$ cat config.mk
export PLATFORM = ihp-sg13g2
export DESIGN_NAME = layer1_mac_unit
export DESIGN_NICKNAME = d
export VERILOG_FILES = /design/src/rtl/layer1_mac_unit.sv
export SDC_FILE = /design/constraint.sdc
export NUM_CORES = 1
export LEC_CHECK = 0
export BUFFER_PORTS_ARGS = -buffer_cell sg13g2_buf_2
export CORE_MARGIN = 22
export CORE_UTILIZATION = 25
export CTS_BUF_LIST = sg13g2_buf_8
export CTS_CLUSTER_SIZE = 7
export DETAILED_ROUTE_END_ITERATION = 10
export PLACE_DENSITY_LB_ADDON = 0.15
export SLEW_MARGIN = 5
export SYNTH_ARGS = -nofsm -noshare
export SYNTH_HDL_FRONTEND = slang
export SYNTH_SLANG_ARGS = --single-unit
$ cat constraint.sdc
create_clock -name clk -period 3.84 [get_ports clk]
set_clock_uncertainty 0.15 [all_clocks]
set_input_delay 0.384 -clock clk [delete_from_list [all_inputs] [get_ports clk]]
set_output_delay 0.384 -clock clk [all_outputs]
set_load 0.01 [all_outputs]
$ cat src/rtl/layer1_mac_unit.sv
// Layer-1 multiply-accumulate: bias + sum(x*w) over N_IN pairs, saturated to DW bits.
// Latency: N_IN+1 falling edges from start detection to result/ack_sig.
// Backpressure: none; starts arriving while busy are ignored, ack_sig held until next start.
module layer1_mac_unit #(
  parameter int N_IN = 3,
  parameter int DW   = 16,
  parameter int FRAC = 8,
  parameter int AW   = 2
) (
  input  logic          clk,
  input  logic          rst,
  input  logic          ack_mac,
  output logic [AW-1:0] addr,
  input  logic [DW-1:0] x_in,
  input  logic [DW-1:0] w_in,
  input  logic [DW-1:0] bias,
  output logic          busy,
  output logic [DW-1:0] result,
  output logic          ack_sig
);

  // Wide enough that N_IN full-scale products plus the shifted bias never wrap.
  localparam int ACCW = 2*DW + $clog2(N_IN+1) + 1;

  localparam logic [1:0] S_IDLE = 2'd0;
  localparam logic [1:0] S_ACC  = 2'd1;
  localparam logic [1:0] S_OUT  = 2'd2;

  localparam logic [AW-1:0] LAST = AW'(N_IN-1);

  logic [1:0]             state;
  logic [AW-1:0]          cnt;
  logic signed [ACCW-1:0] acc;
  logic                   ack_mac_d;
  logic                   start;

  logic signed [2*DW-1:0] prod;
  logic signed [ACCW-1:0] prod_ext;
  logic signed [ACCW-1:0] bias_ext;
  logic signed [ACCW-1:0] shifted;
  logic [DW-1:0]          sat_val;

  assign start = ack_mac & ~ack_mac_d;

  // Product and sign extensions of the datapath operands.
  always_comb begin
    prod     = $signed(x_in) * $signed(w_in);
    prod_ext = {{(ACCW-2*DW){prod[2*DW-1]}}, prod};
    bias_ext = {{(ACCW-DW){bias[DW-1]}}, bias};
  end

  // Floor-shift the accumulator back to Q format and clamp to the DW-bit signed range.
  always_comb begin
    shifted = acc >>> FRAC;
    sat_val = shifted[DW-1:0];
    if (!((&shifted[ACCW-1:DW-1]) || ~(|shifted[ACCW-1:DW-1]))) begin
      sat_val = shifted[ACCW-1] ? {1'b1, {(DW-1){1'b0}}} : {1'b0, {(DW-1){1'b1}}};
    end
  end

  // Control FSM and accumulator, all updated on the falling edge.
  always_ff @(negedge clk or negedge rst) begin
    if (!rst) begin
      state     <= S_IDLE;
      cnt       <= '0;
      acc       <= '0;
      ack_mac_d <= 1'b0;
      addr      <= '0;
      busy      <= 1'b0;
      result    <= '0;
      ack_sig   <= 1'b0;
    end else begin
      ack_mac_d <= ack_mac;
      case (state)
        S_IDLE: begin
          if (start) begin
            state   <= S_ACC;
            acc     <= bias_ext <<< FRAC;
            addr    <= '0;
            cnt     <= '0;
            busy    <= 1'b1;
            ack_sig <= 1'b0;
          end
        end
        S_ACC: begin
          acc <= acc + prod_ext;
          cnt <= cnt + 1'b1;
          if (cnt == LAST) begin
            state <= S_OUT;
          end else begin
            addr <= cnt + 1'b1;
          end
        end
        S_OUT: begin
          result  <= sat_val;
          ack_sig <= 1'b1;
          busy    <= 1'b0;
          addr    <= '0;
          state   <= S_IDLE;
        end
        default: state <= S_IDLE;
      endcase
    end
  end

endmodule

# Word-level counts from Yosys, hierarchy flattened
# Index checks and enable logic that the tools add are counted.
# Widths: inputs -> output; s select.
[classes]
muxes = 15
reduce_logical = 11
eq_ne = 6
bitwise = 3
multipliers = 1
addsub = 2
[op_table]
columns = ["op", "n"]
rows = [
  ["$pmux 35 s2", 1],
  ["$add 35x32->35", 1],
  ["$mux 35", 1],
  ["$mul 16x16->32", 1],
  ["$mux 16", 2],
  ["$reduce_and 12->1", 1],
  ["$reduce_or 12->1", 1],
  ["$mux 2", 4],
  ["$pmux 2 s2", 2],
  ["$ne 2x2->1 const B", 3],
  ["$pmux 2 s3", 1],
  ["$reduce_and 2->1", 3],
  ["$eq 2x2->1 const B", 2],
  ["$pmux 1 s2", 2],
  ["$reduce_bool 2->1", 2],
  ["$reduce_and 3->1", 1],
  ["$reduce_bool 3->1", 1],
  ["$add 2x1->2 const B", 1],
  ["$eq 2x1->1 const B", 1],
  ["$logic_not 2->1", 1],
  ["$mux 1", 2],
  ["$not 1->1", 2],
  ["$and 1x1->1", 1],
  ["$logic_or 1x1->1", 1],
]
[totals]
out_inout_bits = 20
elab_cells = 46
ff_bits = 60
in_bits = 51

# Longest topological paths before layout
[logic_depth]
word_depth = 4
ltp_mapped = 30
mapped_depth_nobuf = 23

==> summary.log <==
INFO  floorplan      die-area=182000um^2
INFO  clock_tree     worst_setup_hold_path_clk_slew=0.02ns
INFO  placed_design  finalWeightedCongestion=0.470
INFO  logic_synthesis yosys_reg_bits=60
INFO  layout         layout.area.seq=2940um^2
INFO  floorplan      core_area=146000um^2
INFO  logic_synthesis synth-seq-area-share=0.0802
INFO  worst_setup_path worst-setup-path-type=in2reg
INFO  global_routing grt_max_degree=17
INFO  route          detail_route.iter0.violations=1106
INFO  worst_setup_path cp-start-kind=input port
INFO  worst_setup_path setup.worst_path.end_class=flip-flop
INFO  timing         hold_violations=0
INFO  route          firstDrtPassIters=5
INFO  logic_synthesis ys_types=38
INFO  min_path       hold_path_class=reg2reg
INFO  clock_tree     h-tree-depth=4
INFO  layout         final_nets=4848
INFO  route          via_count=25900
INFO  worst_setup_path timing.critical_path.fanout_max=6
INFO  placed_design  dpl.hpwl=90900um
INFO  floorplan      floorplan.die.width=427um
INFO  outcome        violated_checks=fanout limit, setup timing
INFO  timing         crit_path_setup_slack_layout=-1.97ns
INFO  logic_synthesis synth_top_cells_by_area=sg13g2_xnor2_1 (18%), sg13g2_o21ai_1 (10%), sg13g2_nand2_1 (9.6%)
INFO  clock_tree     tritoncts_clock_tree=built
INFO  clock_tree     clk-insertion-delay-late=0.26ns
INFO  placed_design  placement.io_buffers=70
INFO  timing         timing.final.setup_violations=31
INFO  timing         timing_max_transition_violations_final=0
INFO  placed_design  placement_stage_worst_setup_slack=-2.40ns
INFO  worst_setup_path critPathRequiredTime=1.89ns
INFO  logic_synthesis synthDominantCellAreaShare=0.179
INFO  worst_setup_path crit_path_max_incr_delay=0.20ns
INFO  clock_tree     clock_tree.root_cell=sg13g2_buf_8
INFO  clock_tree     numClockSinks=60
INFO  route          drt_wirelength=107000um
INFO  outcome        status=finished with violations
INFO  layout         post_route_cells_drive_above_1_share=0.124
INFO  clock_tree     clockBufferDepth=2
INFO  logic_synthesis synthesis.area_per_instance=10.8um^2
INFO  floorplan      floorplan.rows=101
INFO  worst_setup_path crit_arrival=3.86ns
INFO  route          drt.antenna.violating_nets=0
INFO  layout         flow.area_growth_from_synthesis=36.1%
INFO  worst_setup_path cpMostUsedCell=sg13g2_o21ai_1
INFO  floorplan      vert_die_dim=427um
INFO  timing         worst-slew-pin-transition=0.681ns
INFO  clock_tree     cts_buffers=17
INFO  timing         drv_fanout=1
INFO  global_routing grt_pass1_wl=167000um
INFO  route          drc_errors=0
INFO  logic_synthesis dominantRegCellSynth=sg13g2_dfrbpq_1
INFO  timing         final.setup.tns=-46.08ns
INFO  global_routing overflow=0
INFO  logic_synthesis synth_warnings=1
INFO  logic_synthesis synth.net_count=3452
INFO  logic_synthesis syn_inst=3401
INFO  global_routing global_route_usage_sum=0.0754
INFO  route          post_drt_wl_per_cell=22.4um
INFO  floorplan      tap_cells=0
INFO  global_routing grt_antenna_before_repair=0
INFO  global_routing grt_pass1_vias=25600
INFO  timing         rsz0062_at_grt=yes
INFO  layout         multiInputGateArea=29800um^2
INFO  flow_run       timing.max_cap.violations=0
INFO  route          vias_per_cell=5.39
INFO  floorplan      pin_count=71
INFO  layout         diodes=0
INFO  logic_synthesis mappedNetlistArea=36600um^2
INFO  worst_setup_path cp_slowest_cell=sg13g2_xnor2_1
INFO  layout         fillCellCount=10400
INFO  logic_synthesis synth_top_cell_by_area=sg13g2_xnor2_1
INFO  floorplan      start_util=0.251
INFO  timing         slew_headroom=0.729
-- layout by cell type, fill, tap and decap left out, drive strengths merged, types with 60 or more instances in the layout --
cell and count:
a21o 86, inv 182, and2 69, a21oi 238, or2 67, nand2b 80, o21ai 410, dfrbpq 60
nor2 251, nand3 94, nor3 67, buf 1708, a22oi 101, nand2 490, xnor2 453, nand4 82
xor2 131
-- repair_timing --
item,in CTS,in global routing
setup endpoints to repair,31,32
hold buffers,0,0
resized for setup,220,91
pin swaps,225,155
setup buffers,237,75
cloned,0,0
-- sequential cells by signal (all words and copies together) (netlist names) --
signal and flops:
state 2, addr 2, acc 35, busy 1
ack_sig 1, result 16, cnt 2, ack_mac_d 1
-- critical path, delay by kind of cell --
family	cells	cell delay (ns)
AO/OA/AOI/OAI	11	1.34
AND/OR/NAND/NOR	9	1.08
buffers and inverters	6	0.61
XOR/XNOR	3	0.43
-- cells in the mapped netlist (18+ instances only) --
cell             instances
sg13g2_xor2_1          131
sg13g2_or3_1            32
sg13g2_and2_1           69
sg13g2_a21o_1           84
sg13g2_nor4_1           18
sg13g2_mux2_1           20
sg13g2_nor3_1           66
sg13g2_nor2b_1          53
sg13g2_nand2_1         486
sg13g2_buf_4            33
sg13g2_nor2_1          251
sg13g2_nand2b_1         79
sg13g2_xnor2_1         453
sg13g2_buf_1           236
sg13g2_a22oi_1         101
sg13g2_buf_2            59
sg13g2_or2_1            67
sg13g2_a221oi_1         43
sg13g2_buf_8            43
sg13g2_o21ai_1         410
sg13g2_a21oi_1         232
sg13g2_nand3_1          94
sg13g2_and3_1           28
sg13g2_inv_1           118
sg13g2_dfrbpq_1         60
sg13g2_nand4_1          82
-- routing by layer --
metal	routed length, um	global-route usage	vias to the layer above	share of wire
Metal5	6	0	-	0.000056
Metal4	2510	0.00117	2	0.023
Metal3	44200	0.115	314	0.41
Metal2	60500	0.193	11300	0.56
Metal1	-	-	14200	-
-- kinds of logic (layout without fill, tap and decap cells) --
| family | count (synthesis) | count (layout) | synth area share |
|---|---|---|---|
| XOR/XNOR | 584 | 584 | 0.231 |
| AND/OR/NAND/NOR | 1367 | 1367 | 0.318 |
| multiplexers | 20 | 20 | 0.00990 |
| buffers and inverters | 492 | 1890 | 0.122 |
| AO/OA/AOI/OAI | 878 | 878 | 0.238 |
| flip-flops | 60 | 60 | 0.0802 |
-- metrics by stage --
| step | hold slack (ns) | cell area [um^2] | util | std cells |
|---|---|---|---|---|
| 3_5_place_dp | 0.148 | 45100 | 0.309 | 4465 |
| 5_1_grt | 0.169 | 49900 | 0.342 | 4799 |
| 6_report | 0.146 | 49900 | 0.342 | 4799 |
| 4_1_cts | 0.156 | 49200 | 0.337 | 4775 |
| 3_3_place_gp | 0.137 | 45100 | 0.309 | 4465 |
| 2_1_floorplan | 0.131 | 37000 | - | 3401 |
-- cell type report --
cell class | count | share of cell area
Clock inverter | 64 | 0.00698
Clock buffer | 17 | 0.00804
Multi-Input combinational cell | 2849 | 0.597
Timing Repair Buffer | 1691 | 0.316
Sequential cell | 60 | 0.0589
Inverter | 118 | 0.0129
-- worst paths after layout --
check / from / to / slack, ns / cells after the start
worst max-delay path: w_in[1] / acc[32]$_DFFE_NN0P_ / -1.97 / 29
worst min-delay path: busy$_DFFE_NN0P_ / busy$_DFFE_NN0P_ / 0.15 / 2
worst max register to register: acc[7]$_DFFE_NN0P_ / acc[32]$_DFFE_NN0P_ / 0.13 / 29
worst min register to register: busy$_DFFE_NN0P_ / busy$_DFFE_NN0P_ / 0.15 / 2
max in group asynchronous: rst / acc[0]$_DFFE_NN0P_ / 0.98 / 3
min in group asynchronous: rst / result[5]$_DFFE_NN0P_ / 2.26 / 2
Power is not shown: default switching activity piles up to over one toggle a cycle in this logic, so the estimate is an artifact.
